**src/rtl/fuel_pump_scheduler_pkg.sv**
```systemverilog
// Shared definitions for the fuel pump scheduler: fuel codes, FSM states and
// the fuel-code to unit-price mapping.
package fuel_pkg;

    typedef enum logic [1:0] {
        FUEL_NONE = 2'b00,
        FUEL_LPG  = 2'b01,
        FUEL_PB   = 2'b10,
        FUEL_ON   = 2'b11
    } fuel_t;

    typedef enum logic [1:0] {
        IDLE   = 2'd0,
        SELECT = 2'd1,
        FUEL   = 2'd2,
        REPORT = 2'd3
    } state_t;

    localparam int PRICE_W       = 4;
    localparam int DEF_PRICE_LPG = 3;
    localparam int DEF_PRICE_PB  = 6;
    localparam int DEF_PRICE_ON  = 7;

    function automatic logic [PRICE_W-1:0] price_lookup(
        input logic [1:0]         code,
        input logic [PRICE_W-1:0] p_lpg,
        input logic [PRICE_W-1:0] p_pb,
        input logic [PRICE_W-1:0] p_on
    );
        logic [PRICE_W-1:0] p;
        p = '0;
        case (code)
            FUEL_LPG: p = p_lpg;
            FUEL_PB:  p = p_pb;
            FUEL_ON:  p = p_on;
            default:  p = '0;
        endcase
        return p;
    endfunction

endpackage

```
**src/rtl/fuel_pump_scheduler_rr_arbiter.sv**
```systemverilog
// Combinational round-robin picker: first eligible index at or after ptr,
// wrapping modulo N.
module rr_arbiter #(
    parameter int N = 4
) (
    input  logic [N-1:0] eligible,
    input  logic [2:0]   ptr,
    output logic         any_vld,
    output logic [2:0]   grant
);

    function automatic int wrap_idx(input int p, input int k);
        int s;
        s = p + k;
        return (s >= N) ? s - N : s;
    endfunction

    // Scan from the farthest offset down so the closest eligible index wins.
    always_comb begin
        any_vld = 1'b0;
        grant   = '0;
        for (int k = N - 1; k >= 0; k--) begin
            if (eligible[wrap_idx(int'(ptr), k)]) begin
                any_vld = 1'b1;
                grant   = 3'(wrap_idx(int'(ptr), k));
            end
        end
    end

endmodule

```
**src/rtl/fuel_pump_scheduler.sv**
```systemverilog
// Shares one metered pump among N_NOZZLE nozzles: round-robin grant, litre/cost
// accumulation, and a one-cycle completion record per transaction.
import fuel_pkg::*;

module fuel_pump_scheduler #(
    parameter int N_NOZZLE  = 4,
    parameter int LW        = 8,
    parameter int CW        = 12,
    parameter int PRICE_LPG = DEF_PRICE_LPG,
    parameter int PRICE_PB  = DEF_PRICE_PB,
    parameter int PRICE_ON  = DEF_PRICE_ON
) (
    input  logic                   clk,
    input  logic                   reset,
    input  logic [N_NOZZLE-1:0]    req,
    input  logic [2*N_NOZZLE-1:0]  fuel,
    input  logic [LW*N_NOZZLE-1:0] target,
    input  logic                   pump_tick,
    output logic                   pump_en,
    output logic                   grant_vld,
    output logic [2:0]             grant_id,
    output logic [LW-1:0]          litres,
    output logic [CW-1:0]          cost,
    output logic                   done,
    output logic [2:0]             done_id,
    output logic [LW-1:0]          done_litres,
    output logic [CW-1:0]          done_cost,
    output logic                   done_err,
    output logic                   done_abort
);

    state_t state, state_nxt;

    logic [N_NOZZLE-1:0] served, eligible, report_mask;
    logic [2:0]          rr_ptr, arb_idx, gid;
    logic                arb_vld;
    logic [1:0]          sel_fuel, fuel_q;
    logic [LW-1:0]       sel_target, target_q;
    logic [LW-1:0]       litres_q, litres_nxt;
    logic [CW-1:0]       cost_q, cost_nxt;
    logic [PRICE_W-1:0]  price_q;
    logic                req_g, hit, rpt_err, rpt_abort;

    assign eligible   = req & ~served;
    assign sel_fuel   = fuel[2*arb_idx +: 2];
    assign sel_target = target[LW*arb_idx +: LW];
    assign req_g      = req[gid];

    assign grant_id = gid;
    assign litres   = litres_q;
    assign cost     = cost_q;

    rr_arbiter #(.N(N_NOZZLE)) u_arb (
        .eligible (eligible),
        .ptr      (rr_ptr),
        .any_vld  (arb_vld),
        .grant    (arb_idx)
    );

    always_ff @(posedge clk) begin
        if (reset) state <= IDLE;
        else       state <= state_nxt;
    end

    always_comb begin
        state_nxt   = state;
        pump_en     = 1'b0;
        done        = 1'b0;
        grant_vld   = (state != IDLE);
        hit         = 1'b0;
        rpt_err     = 1'b0;
        rpt_abort   = 1'b0;
        litres_nxt  = litres_q;
        cost_nxt    = cost_q;
        report_mask = '0;
        case (state)
            IDLE: begin
                if (arb_vld) state_nxt = SELECT;
            end
            SELECT: begin
                if (fuel_q == FUEL_NONE || target_q == '0) begin
                    state_nxt = REPORT;
                    rpt_err   = 1'b1;
                end else begin
                    state_nxt = FUEL;
                end
            end
            FUEL: begin
                pump_en = 1'b1;
                if (pump_tick) begin
                    litres_nxt = litres_q + LW'(1);
                    cost_nxt   = cost_q + CW'(price_q);
                end
                // A tick that reaches the target completes normally even if req drops with it.
                hit = pump_tick && (litres_nxt == target_q);
                if (hit) begin
                    state_nxt = REPORT;
                end else if (!req_g) begin
                    state_nxt = REPORT;
                    rpt_abort = 1'b1;
                end
            end
            REPORT: begin
                done        = 1'b1;
                report_mask = N_NOZZLE'(1) << gid;
                state_nxt   = IDLE;
            end
            default: state_nxt = IDLE;
        endcase
    end

    always_ff @(posedge clk) begin
        if (reset) begin
            served      <= '0;
            rr_ptr      <= '0;
            gid         <= '0;
            fuel_q      <= '0;
            target_q    <= '0;
            price_q     <= '0;
            litres_q    <= '0;
            cost_q      <= '0;
            done_id     <= '0;
            done_litres <= '0;
            done_cost   <= '0;
            done_err    <= 1'b0;
            done_abort  <= 1'b0;
        end else begin
            // A dropped req always clears the served bit, even on the REPORT cycle.
            served <= (served | report_mask) & req;
            case (state)
                IDLE: begin
                    if (arb_vld) begin
                        gid      <= arb_idx;
                        fuel_q   <= sel_fuel;
                        target_q <= sel_target;
                        price_q  <= price_lookup(sel_fuel, PRICE_W'(PRICE_LPG),
                                                 PRICE_W'(PRICE_PB), PRICE_W'(PRICE_ON));
                        litres_q <= '0;
                        cost_q   <= '0;
                    end
                end
                FUEL: begin
                    litres_q <= litres_nxt;
                    cost_q   <= cost_nxt;
                end
                REPORT: begin
                    litres_q <= '0;
                    cost_q   <= '0;
                    rr_ptr   <= (gid == 3'(N_NOZZLE - 1)) ? 3'd0 : gid + 3'd1;
                end
                default: ;
            endcase
            if (state_nxt == REPORT) begin
                done_id     <= gid;
                done_litres <= litres_nxt;
                done_cost   <= cost_nxt;
                done_err    <= rpt_err;
                done_abort  <= rpt_abort;
            end
        end
    end

endmodule

```
**config.mk**
```make
export PLATFORM = ihp-sg13g2
export DESIGN_NAME = fuel_pump_scheduler
export DESIGN_NICKNAME = d
export VERILOG_FILES = /design/src/rtl/fuel_pump_scheduler_pkg.sv /design/src/rtl/fuel_pump_scheduler_rr_arbiter.sv /design/src/rtl/fuel_pump_scheduler.sv
export SDC_FILE = /design/constraint.sdc
export NUM_CORES = 1
export LEC_CHECK = 0
export ABC_AREA = 1
export BUFFER_PORTS_ARGS = -buffer_cell sg13g2_buf_2
export CAP_MARGIN = 10
export CORE_ASPECT_RATIO = 1.1
export CORE_MARGIN = 22
export CORE_UTILIZATION = 40
export CTS_BUF_LIST = sg13g2_buf_8 sg13g2_buf_16
export DETAILED_ROUTE_END_ITERATION = 7
export SETUP_SLACK_MARGIN = 0.1
export SLEW_MARGIN = 20
export SYNTH_ARGS = -nofsm -noshare
export SYNTH_HDL_FRONTEND = slang
export SYNTH_SLANG_ARGS = --single-unit
```
**constraint.sdc**
```tcl
create_clock -name clk -period 1.8 [get_ports clk]
set_input_delay 0.09 -clock clk [delete_from_list [all_inputs] [get_ports clk]]
set_output_delay 0.09 -clock clk [all_outputs]
set_load 0.02 [all_outputs]
```
## Word level (Yosys, flattened, before mapping)

Cells that the tools add are included.

- Bits in registers: 71
- Latch bits: 0
- RAM bits: 0
- Memory bits (read-only): 0
- Bits of input ports: 47
- Output and inout bits: 51
- Word-level logic and storage cells: 109
- Memories: 0

- $add $sub $neg: 10
- Multipliers: 0
- Div/mod/pow operators: 0
- Order comparisons: 9
- Eq/ne operators: 10
- Shifts and indexed selects: 3
- Mux-type cells: 50
- Bitwise logic cells: 4
- Reductions and logical operators: 9

Operators by type and width:

| cell | count |
|---|---|
| 32-bit by 4-bit < comparator with 1-bit output, second input constant | 4 |
| 32-bit 2-to-1 mux | 4 |
| 32-bit by 4-bit greater-or-equal comparator with 1-bit output, second input constant | 3 |
| 32-bit by 4-bit subtractor with 32-bit output, second input constant | 3 |
| 12-bit 2-to-1 mux | 3 |
| 12-bit case mux with 3 select lines | 1 |
| 8-bit 2-to-1 mux | 4 |
| 32-bit by 7-bit variable part select with 8-bit output | 1 |
| 8-bit case mux with 3 select lines | 1 |
| 1-bit 2-to-1 mux | 21 |
| 3-bit 2-to-1 mux | 5 |
| 12-bit by 4-bit adder with 12-bit output | 1 |
| 1-bit binary-select mux with 2-bit select | 5 |
| 2-bit equality test, second input constant | 5 |
| 3-bit case mux with 3 select lines | 1 |
| 3-bit by 2-bit adder with 4-bit output, second input constant | 2 |
| 8-bit by 1-bit adder with 8-bit output, second input constant | 1 |
| 4-bit AND | 2 |
| 8-bit equality test | 1 |
| 8-bit zero test | 1 |
| 2-bit case mux with 4 select lines | 1 |
| 8-bit by 5-bit variable part select with 2-bit output | 1 |
| 2-bit 2-to-1 mux | 3 |
| 3-bit by 1-bit adder with 4-bit output, second input constant | 1 |
| other kinds (17) | 20 |

## Longest topological paths before layout

Gate-level depths: netlist of the first run.

- Word-level depth: 13
- Mapped depth: 19
- Gate-level depth less buffers: 16

## Hierarchy

A second synthesis of the first run with hierarchy kept.

- Cell total of the unflattened synthesis: 575
- Area total of the unflattened synthesis: 7705.7 µm²

By module, submodules not included:

| module | times used | cells each | area an instance (µm²) | seq. area each (µm²) |
|---|---|---|---|---|
| fuel_pump_scheduler | 1 | 511 | 7074.3 | 3331.2 |
| rr_arbiter | 1 | 64 | 631.4 | 0.0 |

## Least setup slack after synthesis of the first run

No wires, ideal clock.

- Path type: reg2reg
- From: register litres_q[0] (netlist: litres[0])
- To: register done_cost[9]
- Library setup time: 0.118 ns
- Arrival time: 1.433 ns
- Data required time: 1.682 ns
- Path slack: 0.249 ns
- Cell stages (with the launch flop): 16
- Period minus slack after synthesis: 1.551 ns
- Path through: dfrbpq_1 -> nand2_2 -> nor2_2 -> nand4_1 -> nor2_2 -> nand3_1 -> nand2_2 -> nand2b_1 -> nand2_2 -> nand3_1 -> nand3_1 -> buf_8 -> buf_8 -> nand2_2 -> nor2_1 -> nor2_1

- Longest elaborated chain between the ends: 8

Ends and longest elaborated chain:

| element | RTL line | source |
|---|---|---|
| from (decl) | fuel_pump_scheduler.sv:39 | `logic [LW-1:0] litres_q, litres_nxt;` |
| from (signal assigned) | fuel_pump_scheduler.sv:143 | `litres_q <= litres_nxt;` |
| 8-bit by 1-bit adder with 8-bit output | fuel_pump_scheduler.sv:91 | `litres_nxt = litres_q + LW'(1);` |
| 8-bit 2-to-1 mux (*) | fuel_pump_scheduler.sv:90 | `if (pump_tick) begin` |
| 8-bit 2-to-1 mux (*) | fuel_pump_scheduler.sv:76 | `case (state)` |
| 8-bit equality test (*) | fuel_pump_scheduler.sv:95 | `hit = pump_tick && (litres_nxt == target_q);` |
| 1-bit logical AND (*) | fuel_pump_scheduler.sv:95 |  |
| 2-bit 2-to-1 mux (*) | fuel_pump_scheduler.sv:96 | `if (hit) begin` |
| 2-bit case mux with 4 select lines (*) | fuel_pump_scheduler.sv:76 |  |
| 2-bit equality test (*) | fuel_pump_scheduler.sv:153 | `if (state_nxt == REPORT) begin` |
| to (signal assigned) | fuel_pump_scheduler.sv:156 | `done_cost <= cost_nxt;` |
| to (decl) | fuel_pump_scheduler.sv:27 | `output logic [CW-1:0] done_cost,` |

Every way passes the cells marked *; elsewhere a longest branch is shown, timed or not. The select of a mux whose other input is x is not followed.
A chain may end at the register's enable or synchronous reset.

## Final worst setup path of the first run

- From: register litres_q[0] (netlist: litres[0])
- To: register done_litres[0]

- Longest elaborated chain between the ends: 8
- Elaborated cells on any way between the ends: 9
- Classes of those cells: 1 x add/sub; 2 x eq/ne; 5 x mux; 1 x reduce/logical

Ends and longest elaborated chain:

| element | RTL line | source |
|---|---|---|
| 8-bit by 1-bit adder with 8-bit output | fuel_pump_scheduler.sv:91 |  |
| 8-bit 2-to-1 mux | fuel_pump_scheduler.sv:90 |  |
| 8-bit 2-to-1 mux | fuel_pump_scheduler.sv:76 |  |
| 8-bit equality test | fuel_pump_scheduler.sv:95 |  |
| 1-bit logical AND | fuel_pump_scheduler.sv:95 |  |
| 2-bit 2-to-1 mux | fuel_pump_scheduler.sv:96 |  |
| 2-bit case mux with 4 select lines | fuel_pump_scheduler.sv:76 |  |
| 2-bit equality test | fuel_pump_scheduler.sv:153 |  |
| to (signal assigned) | fuel_pump_scheduler.sv:155 | `done_litres <= litres_nxt;` |
| to (decl) | fuel_pump_scheduler.sv:26 | `output logic [LW-1:0] done_litres,` |

Several ways; a longest one is shown, not always the timed one. The select of a mux whose other input is x is not followed.

==> impl_metrics.csv, run 1 <==
group,metric,value,unit
setup_path,required,1.98,ns
pwr,fin_total_pwr,7570,µW
grt,antenna_found_initial,0,
floorplan,die_h,192,µm
final_layout,drive_gt1_frac,0.248,
status,violations,"max-fanout violations",
clock_tree,clkTransAtPathRegs,0.03,ns
sta,finClkSkew,0.00721,ns
final_layout,num-nets-final,915,
detailed_routing,wl,18500,µm
floorplan,core_area,0.0192,mm²
floorplan,fp-row-count,38,
floorplan,taps,0,
final_layout,num_antenna_cells,0,
place,port_buffers,97,
pwr,p_sw_frac,0.309,
place,hpwl,14100,µm
grt,grt-ovfl-total,0,
detailed_routing,routedWlPerCell,21.1,µm
clock_tree,numCtsBuffers,17,
sta,worst_hold_slack,0.0188,ns
clock_tree,tritoncts,"done",
sta,relSlewSlack,0.900,
pwr,p_int,5230,µW
setup_path,worstSetupStartpointType,"flip-flop",
floorplan,io_pins,98,
sta,setup-tns-final,0,ns
place,gp_congestion,0.558,
final_layout,area_delta_synth_final,39.3,%
clock_tree,clockBufferDepth,2,
synthesis,synth_area_per_cell,12.8,µm²
clock_tree,insertion_delay,0.30,ns
detailed_routing,route.vias.total,4706,
pwr,powerDensity,685,mW/mm²
sta,hold_viol_final,0,
flow_run,maxCapViolCount,0,
clock_tree,root_buffer,"buf_8",
pwr,power_frac_seq,0.360,
final_layout,finalNonFillerCells,878,
final_layout,final_common_cell,"nand2_1",
status,status,"finished with violations",
synthesis,synth_area,0.00792,mm²
sta,fmax,591,MHz
clock_tree,cts_htree_levels,4,
pwr,p_leak,0.580,µW
floorplan,die_x,178,µm
setup_path,crit_fanout,8,
clock_tree,cts.sinks,68,
floorplan,initial_core_util,0.412,
setup_path,endpoint_kind,"flip-flop",
sta,min_period,1.69,ns
floorplan,die-area,0.0341,mm²
setup_path,crit_type,"flip-flop to flip-flop",
detailed_routing,drt_pass1_iterations,4,
grt,grt_max_degree,17,
sta,fin_crit_sh,0.940,
detailed_routing,drtIter0Drc,250,
detailed_routing,ant_nets,0,
pwr,pwr-share-clk,0.253,
sta,rsz0062_at_grt,"true",
grt,grt_pass1_vias,4590,
grt,grt_pass1_wl,28100,µm
sta,tightestPinTransition,0.251,ns
synthesis,synth_seq_area_share,0.420,
final_layout,mostFrequentLayoutCells,"nand2_1, buf_2, nor2_1, tiehi",
synthesis,synth_cell_types,29,
sta,setup_violations,0,
worst_hold_path,hold_class,"input pin to flip-flop",
synthesis,syn_inst,619,
place,dpl.cell_count,807,
pwr,combPwrFrac,0.387,
detailed_routing,drc,0,
setup_path,crit_arrival,1.87,ns
detailed_routing,via_per_inst,5.36,
pwr,peakVddDrop,8.62,mV
sta,drv_fanout,1,
sta,drv_slew,0,
synthesis,ys.warnings.count,1,
synthesis,ys_ff_latch,68,
grt,track_usage,0.0723,
pwr,p_sw,2340,µW
[cells in the mapped netlist]
master	instances	share of area
a21o_1	1	0.0016
nand2b_1	31	0.035
inv_2	3	0.0027
buf_4	6	0.011
tiehi	1	0.00092
nand3b_1	4	0.0064
nor4_1	2	0.0027
dfrbpq_1	68	0.42
nand3_1	41	0.047
and3_1	1	0.0016
and2_1	2	0.0023
o21ai_1	24	0.027
nor2b_1	22	0.025
nand2_1	146	0.13
xor2_1	1	0.0018
buf_8	6	0.018
a22oi_1	4	0.0055
xnor2_1	2	0.0037
nor2_2	5	0.0069
inv_1	52	0.036
nand2_2	7	0.0096
a21oi_1	69	0.079
nand4_1	11	0.015
buf_2	5	0.0057
nor3_2	1	0.0021
nor2_1	79	0.072
nand2b_2	1	0.0018
nor3_1	10	0.011
buf_1	14	0.013
[kinds of logic after synthesis]
logic type / Yosys count / share of synthesized area
AND/OR/NAND/NOR: 363 / 0.374
AO/OA/AOI/OAI: 98 / 0.114
buffers and inverters: 86 / 0.0859
flip-flops: 68 / 0.420
XOR/XNOR: 3 / 0.00550
other: 1 / 0.000916
[sequential cells by signal, indices dropped and copies added, names as in the netlist]
signal	flops
cost	12
rr_ptr	3
litres	8
fuel_q	1
done_id	3
state	2
served	4
done_litres	8
done_err	1
price_q	2
target_q	8
done_cost	12
grant_id	3
done_abort	1
[area by class of cell]
class | instances | area (µm²)
inverter | 55 | 310
clock inverter | 12 | 65.3
timing repair buffer | 194 | 1970
fill | 1096 | 8200
clock buffer | 17 | 749
sequential | 68 | 3350
multi-input combinational | 464 | 4110
tie | 68 | 494
[critical path: stages (launching register included)]
cell	delay (ns)
dfrbpq_2	0.19
nand2_2	0.07
nor2_2	0.09
nand3_1	0.16
buf_1	0.13
nand2_2	0.04
nand2_1	0.05
nand2_1	0.05
nand2_2	0.06
nor2_2	0.06
nand2_2	0.06
nor2_2	0.06
nand3_1	0.10
nand3_1	0.12
buf_8	0.13
buf_16	0.08
nand2b_1	0.05
nand2_1	0.04
nor2_1	0.04
[per-stage QoR]
step	instance area (µm²)	utilization	setup slack (ns)
after detailed placement	9400	0.489	-0.0407
after floorplan	8410	-	0.249
final	11000	0.574	0.107
after CTS	10400	0.541	0.0963
after global placement	9390	0.488	0.0969
after global routing	11000	0.574	-0.0635
[routing by layer]
layer	part of all wire	global-route usage	wire [µm]	up-vias
Metal1	-	-	-	2481
Metal2	0.52	0.179	9670	2094
Metal3	0.44	0.115	8070	129
Metal4	0.040	0.00226	741	2
Metal5	0.00027	0	5	-
[power groups by stage]
stage	registers [µW]	clock network, µW	logic [µW]
6_report	2720	1910	2930
5_1_grt	2760	2010	3250
4_1_cts	2720	1950	2450
3_5_place_dp	2740	0	2390
3_3_place_gp	2730	0	2340
2_1_floorplan	2770	0	1690
[path summary, 6_finish.rpt]
| kind | depth (start not counted) | endpoint | startpoint | slack [ns] |
|---|---|---|---|---|
| max | 18 | done_litres[0]$_SDFFE_PP0P_ | litres[0]$_SDFFE_PP0P_ | 0.11 |
| min | 3 | served[0]$_SDFF_PP0_ | req[0] | 0.02 |
| max reg2reg | 18 | done_litres[0]$_SDFFE_PP0P_ | litres[0]$_SDFFE_PP0P_ | 0.11 |
| min reg2reg | 2 | done_litres[4]$_SDFFE_PP0P_ | done_litres[4]$_SDFFE_PP0P_ | 0.31 |
[timing repair]
item,CTS,global route
setup endpoints to repair,38,53
pin swaps,3,29
hold buffers,7,0
gates resized for setup,10,82
setup buffers,6,29
hold endpoints to repair,4,0
gates cloned,0,0
No activity file was read; power rests on OpenSTA's default activity.
==> run 2: changes to the inputs <==
--- a/config.mk
+++ b/config.mk
@@ -6,13 +6,13 @@
 export NUM_CORES = 1
 export LEC_CHECK = 0
 export ABC_AREA = 1
-export BUFFER_PORTS_ARGS = -buffer_cell sg13g2_buf_2
 export CAP_MARGIN = 10
 export CORE_ASPECT_RATIO = 1.1
 export CORE_MARGIN = 22
 export CORE_UTILIZATION = 40
 export CTS_BUF_LIST = sg13g2_buf_8 sg13g2_buf_16
 export DETAILED_ROUTE_END_ITERATION = 7
+export DONT_BUFFER_PORTS = 1
 export SETUP_SLACK_MARGIN = 0.1
 export SLEW_MARGIN = 20
 export SYNTH_ARGS = -nofsm -noshare
==> run 2 against run 1 <==
Effect of this change: the flow still finishes with violations (max-fanout violations); die area unchanged; final cell count decreased by 11%; sequential share of layout area increased by 2.7 points; final area decreased by 8.4%; non-clock buffer count decreased by 97; sequential power increased by 4%; worst hold slack got worse by 0.016 ns.
==> impl_metrics.csv, run 2 (same netlist as run 1, synthesis figures left out) <==
group,metric,value,unit
status,status,"finished with violations",
status,violations,"max-fanout violations",
floorplan,taps,0,
setup_path,crit_type,"flip-flop to flip-flop",
flow_run,maxCapViolCount,0,
final_layout,finalNonFillerCells,781,
clock_tree,clkTransAtPathRegs,0.03,ns
clock_tree,insertion_delay,0.30,ns
grt,grt_pass1_wl,26600,µm
detailed_routing,ant_nets,0,
floorplan,die_x,178,µm
floorplan,die_h,192,µm
final_layout,drive_gt1_frac,0.159,
clock_tree,cts_htree_levels,4,
setup_path,path_buf_inv,4,
sta,min_period,1.76,ns
grt,grt_pass1_vias,4095,
final_layout,final_common_cell,"nand2_1",
final_layout,num-nets-final,818,
clock_tree,cts.sinks,68,
place,gp_congestion,0.558,
sta,relSlewSlack,0.690,
pwr,p_sw_frac,0.314,
grt,grt-ovfl-total,0,
sta,drv_fanout,2,
detailed_routing,drc,0,
floorplan,fp-row-count,38,
pwr,peakVddDrop,18.8,mV
detailed_routing,via_per_inst,5.65,
final_layout,num_antenna_cells,0,
pwr,powerDensity,732,mW/mm²
detailed_routing,routedWlPerCell,23.5,µm
place,hpwl,13500,µm
setup_path,crit_fanout,8,
detailed_routing,drtIter0Drc,248,
grt,antenna_found_initial,0,
sta,setup_violations,0,
sta,fin_crit_sh,0.977,
setup_path,crit_arrival,1.93,ns
detailed_routing,route.vias.total,4416,
setup_path,cp.depth,18,
clock_tree,clockBufferDepth,2,
sta,drv_slew,0,
setup_path,worstSetupStartpointType,"flip-flop",
sta,fmax,568,MHz
final_layout,mostFrequentLayoutCells,"nand2_1, a21oi_1, tiehi",
final_layout,regArea,0.00334,mm²
grt,grt_use_metal4,0.000266,
floorplan,die-area,0.0341,mm²
setup_path,crit_slowest_cell,"dfrbpq_2",
grt,track_usage,0.0696,
worst_hold_path,hold_class,"input pin to flip-flop",
setup_path,reg2reg_depth,18,
pwr,pwr-share-clk,0.257,
worst_hold_path,holdPathStages,3,
setup_path,max_stage_delay,0.20,ns
final_layout,fillers,1112,
grt,grtUsagemetal2,0.175,
sta,hold_viol_final,0,
setup_path,reg2reg_slack,0.04,ns
grt,grt_max_degree,40,
floorplan,io_pins,98,
pwr,combPwrFrac,0.359,
sta,setup-tns-final,0,ns
pwr,p_int,5080,µW
floorplan,initial_core_util,0.412,
detailed_routing,drt_pass1_iterations,4,
grt,busiest_layer,"Metal2",
sta,rsz0062_at_grt,"true",
place,dpl.cell_count,705,
final_layout,multi_input_area,0.00412,mm²
detailed_routing,wl,18300,µm
clock_tree,root_buffer,"buf_8",
pwr,p_leak,0.630,µW
clock_tree,numCtsBuffers,17,
pwr,power_frac_seq,0.384,
setup_path,crit_path_cell_trace,"nand2_2 > nor2_2 > nand3_1 > buf_2 > nand2_2 > nand2_2 > nand2_1 > nand2_1 > nor2_1 > nand2_1 > nor2_2 > nand3_1 > nand3_1 > buf_2 > buf_8 > buf_8 > nor2_2 > nor2_1",
place,port_buffers,0,
sta,tightestPinTransition,0.778,ns
final_layout,area_delta_synth_final,27.6,%
pwr,p_sw,2330,µW
clock_tree,tritoncts,"done",
floorplan,core_area,0.0192,mm²
setup_path,cpLargestDelayFamily,"simple AND/OR/NAND/NOR gates",
grt,grt_util_metal3,0.110,
setup_path,endpoint_kind,"flip-flop",
setup_path,required,1.97,ns
sta,finClkSkew,0.00953,ns
-- run 2: cell count changes in the layout (fill, tap and decap cells not counted), sizes merged --
cell         change
buf             -96
dlygate4sd3      -1
-- run 2: cell type report --
class / count / share of cell area
clock inverters: 12 / 0.00646
flip-flops and latches: 68 / 0.330
repair buffers: 97 / 0.101
multi-input cells: 464 / 0.407
inverters: 55 / 0.0321
clock buffers: 17 / 0.0741
tie cells: 68 / 0.0488
-- run 2: worst reg2reg max path, delay by kind of cell, from the launching register on --
family	cells	stage delay (ns)
buffers and inverters	4	0.42
DFF	1	0.20
and+or+nand+nor	14	1.01
-- run 2: power groups by stage --
stage	sequential, µW	clock (µW)	combinational (µW)
finish	2840	1900	2660
global placement	2860	0	1940
floorplan	2770	0	1690
CTS	2850	1940	2050
detailed placement	2870	0	2000
global route	2890	2000	2930
-- run 2: timing repair --
item,CTS,global route
hold endpoints to repair,38,34
endpoints found under the setup margin,36,55
pin swaps,3,32
setup buffers,7,34
gates resized for setup,13,90
hold buffers,4,2
-- run 2: routing by layer --
metal	share of wire	wire [µm]	vias up
Metal5	0.00049	9	-
Metal4	0.032	577	2
Metal3	0.44	8000	143
Metal2	0.53	9730	1970
Metal1	-	-	2301
-- run 2: per-stage QoR --
step | instance area, µm² | utilization | hold slack, ns | total power, µW | setup WS (ns)
after floorplan | 8410 | - | 0.177 | 4460 | 0.249
after detailed placement | 8440 | 0.439 | 0.171 | 4860 | -0.00420
final | 10100 | 0.526 | 0.00302 | 7410 | 0.0408
after global routing | 10100 | 0.526 | 0.00689 | 7820 | -0.0736
after global placement | 8440 | 0.439 | 0.168 | 4800 | 0.0693
after CTS | 9420 | 0.490 | -0.147 | 6850 | 0.101
-- run 2: path summary, 6_finish.rpt --
| check | start | to |
|---|---|---|
| hold reg to reg | target_q[2]$_SDFFE_PP0P_ | target_q[2]$_SDFFE_PP0P_ |
| hold / removal | pump_tick | cost[1]$_SDFFE_PP0P_ |
| setup / recovery | litres[0]$_SDFFE_PP0P_ | done_litres[6]$_SDFFE_PP0P_ |
| setup reg to reg | litres[0]$_SDFFE_PP0P_ | done_litres[6]$_SDFFE_PP0P_ |
==> run 3: changes to the inputs <==
==> constraint.sdc (replaced) <==
create_clock -name clk -period 1.6 [get_ports clk]
set_input_delay 0.08 -clock clk [delete_from_list [all_inputs] [get_ports clk]]
set_output_delay 0.08 -clock clk [all_outputs]
set_load 0.02 [all_outputs]
==> run 3 against run 2 <==
Effect of this change: the flow finishes with violations (max-fanout violations, negative setup slack); largest power group is now combinational logic; critical path type unchanged; final cell count increased by 7.7%; largest cell class unchanged; power increased by 19%; first-iteration DRC count decreased by 39%; sequential share of layout area decreased by 2.6 points; core utilization increased by 4.5 points; maximum frequency increased by 1.8%; critical path depth increased by 1; via count increased by 2.1%; critical endpoint is now litres[6]$_SDFFE_PP0P_; die area unchanged; global-route usage increased by 0.28 points; worst setup slack got worse by 0.17 ns; clock power increased by 13%.
==> impl_metrics.csv, run 3 (same netlist as run 1, synthesis figures left out) <==
group,metric,value,unit
pwr,powerDensity,800,mW/mm²
final_layout,post-route-util,0.571,
floorplan,die_x,178,µm
clock_tree,cts.sinks,68,
setup_path,crit_arrival,1.90,ns
setup_path,max_stage_delay,0.20,ns
floorplan,taps,0,
clock_tree,cts_htree_levels,4,
final_layout,fillers,1084,
clock_tree,numCtsBuffers,17,
place,hpwl,13600,µm
clock_tree,insertion_delay,0.30,ns
setup_path,required,1.77,ns
final_layout,finalNonFillerCells,841,
detailed_routing,wl_metal3,7890,µm
floorplan,die_h,192,µm
setup_path,crit_fanout,4,
pwr,p_sw_frac,0.312,
status,status,"finished with violations",
final_layout,drive_gt1_frac,0.225,
sta,fin_crit_sh,1.08,
setup_path,endpoint_kind,"flip-flop",
detailed_routing,route.vias.total,4508,
clock_tree,clockBufferDepth,2,
clock_tree,tritoncts,"done",
final_layout,area_delta_synth_final,38.5,%
sta,drv_slew,0,
final_layout,regArea,0.00334,mm²
detailed_routing,routedWlPerCell,22.3,µm
pwr,combPwrFrac,0.394,
setup_path,crit_path_cell_trace,"nand2_2 > nor2_2 > nand3_1 > buf_2 > nor2_2 > nand2_2 > nand2b_1 > nand2_2 > buf_1 > buf_1 > buf_1 > buf_1 > buf_1 > buf_1 > buf_1 > nor2_2 > buf_1 > a21oi_2 > nor2_2",
clock_tree,clkTransAtPathRegs,0.03,ns
detailed_routing,drt_pass1_iterations,4,
detailed_routing,drc,0,
sta,min_period,1.73,ns
sta,setup_violations,25,
place,port_buffers,0,
grt,grt_max_degree,39,
final_layout,final_common_cell,"buf_1",
sta,finClkSkew,0.00811,ns
detailed_routing,wl_metal4,516,µm
status,violations,"max-fanout violations, negative setup slack",
final_layout,num_antenna_cells,0,
grt,track_usage,0.0724,
pwr,p_leak,0.585,µW
floorplan,core_area,0.0192,mm²
final_layout,num-nets-final,878,
grt,antenna_found_initial,0,
clock_tree,root_buffer,"buf_8",
final_layout,multi_input_area,0.00435,mm²
pwr,pwr-share-clk,0.244,
setup_path,worstSetupStartpointType,"flip-flop",
grt,grt_pass1_wl,27800,µm
place,gp_congestion,0.575,
place,dpl.cell_count,739,
detailed_routing,ant_nets,0,
pwr,p_sw,2740,µW
flow_run,maxCapViolCount,0,
final_layout,mostFrequentLayoutCells,"buf_1, nand2_1, tiehi",
sta,drv_fanout,1,
floorplan,initial_core_util,0.412,
detailed_routing,via_per_inst,5.36,
worst_hold_path,hold_class,"input pin to flip-flop",
sta,hold_viol_final,0,
sta,rsz0062_at_grt,"true",
detailed_routing,drtIter0Drc,152,
grt,grt_pass1_vias,4303,
floorplan,fp-row-count,38,
setup_path,cpMostUsedCell,"buf_1",
sta,worst_hold_slack,0.0155,ns
pwr,power_frac_seq,0.361,
pwr,p_int,6040,µW
place,placed_area,0.00883,mm²
final_layout,stdcell_area,0.0110,mm²
setup_path,crit_slowest_cell,"dfrbpq_2",
sta,tightestPinTransition,0.265,ns
floorplan,die-area,0.0341,mm²
sta,relSlewSlack,0.894,
setup_path,crit_type,"flip-flop to flip-flop",
floorplan,io_pins,98,
place,post-place-ws,-0.0844,ns
detailed_routing,metal2_length,10300,µm
sta,fmax,578,MHz
sta,setup_ws,-0.129,ns
grt,grt-ovfl-total,0,
detailed_routing,wl,18700,µm
pwr,peakVddDrop,14.8,mV
[run 3: cell types whose count changed in the layout (fill, tap and decap cells not counted), moves of 4 or more]
cell / before / now
nor2b_1: 18 / 12
buf_8: 9 / 15
buf_1: 66 / 117
a21oi_1: 68 / 47
inv_2: 4 / 8
nand2_2: 42 / 65
nor2b_2: 4 / 10
inv_1: 61 / 57
nand2_1: 111 / 88
a21oi_2: 1 / 22
[run 3: metal layers]
metal   global-route usage  share of wire  vias to the layer above
Metal3               0.110           0.42                      100
Metal1                   -              -                     2413
Metal4            0.000931          0.028                        0
Metal2               0.187           0.55                     1995
Metal5                   0              0                        -
[run 3: layout make-up]
type                    instances  share of cell area
flip-flops and latches         68               0.305
multi-input cells             464               0.396
repair buffers                157               0.149
tie cells                      68              0.0450
inverters                      55              0.0309
clock inverters                12             0.00595
clock buffers                  17              0.0683
[run 3: final timing paths]
path / depth (start not counted) / startpoint / slack [ns] / endpoint
max: 19 / litres[0]$_SDFFE_PP0P_ / -0.13 / litres[6]$_SDFFE_PP0P_
min: 4 / pump_tick / 0.02 / cost[3]$_SDFFE_PP0P_
max reg2reg: 19 / litres[0]$_SDFFE_PP0P_ / -0.13 / litres[6]$_SDFFE_PP0P_
min reg2reg: 2 / served[1]$_SDFF_PP0_ / 0.29 / served[1]$_SDFF_PP0_
[run 3: through the flow]
step	total power (µW)	setup TNS, ns
6_report	8790	-1.88
5_1_grt	9280	-5.42
4_1_cts	8330	0
3_5_place_dp	5780	-0.271
3_3_place_gp	5710	-0.00124
2_1_floorplan	5010	0
[run 3: power by group through the flow]
stage / Combinational, µW / Clock [µW] / Sequential, µW
floorplan: 1900 / 0 / 3120
global placement: 2520 / 0 / 3190
detailed placement: 2590 / 0 / 3200
CTS: 2970 / 2180 / 3180
global route: 3810 / 2250 / 3220
finish: 3460 / 2150 / 3180
[run 3: worst max-delay path: cells and delay by family (launching register included)]
family	cells	cell delay [ns]
AND/OR/NAND/NOR	9	0.71
buffers and inverters	9	0.69
flip-flops	1	0.20
AO/OA/AOI/OAI	1	0.03
[run 3: timing repair]
item                       4_1_cts  5_1_grt
hold buffers                     6        2
setup buffers                   39       20
gates cloned                     0        0
setup endpoints to repair       47       57
resized for setup               52      106
pin swaps                       20       60
hold endpoints to repair        38        2
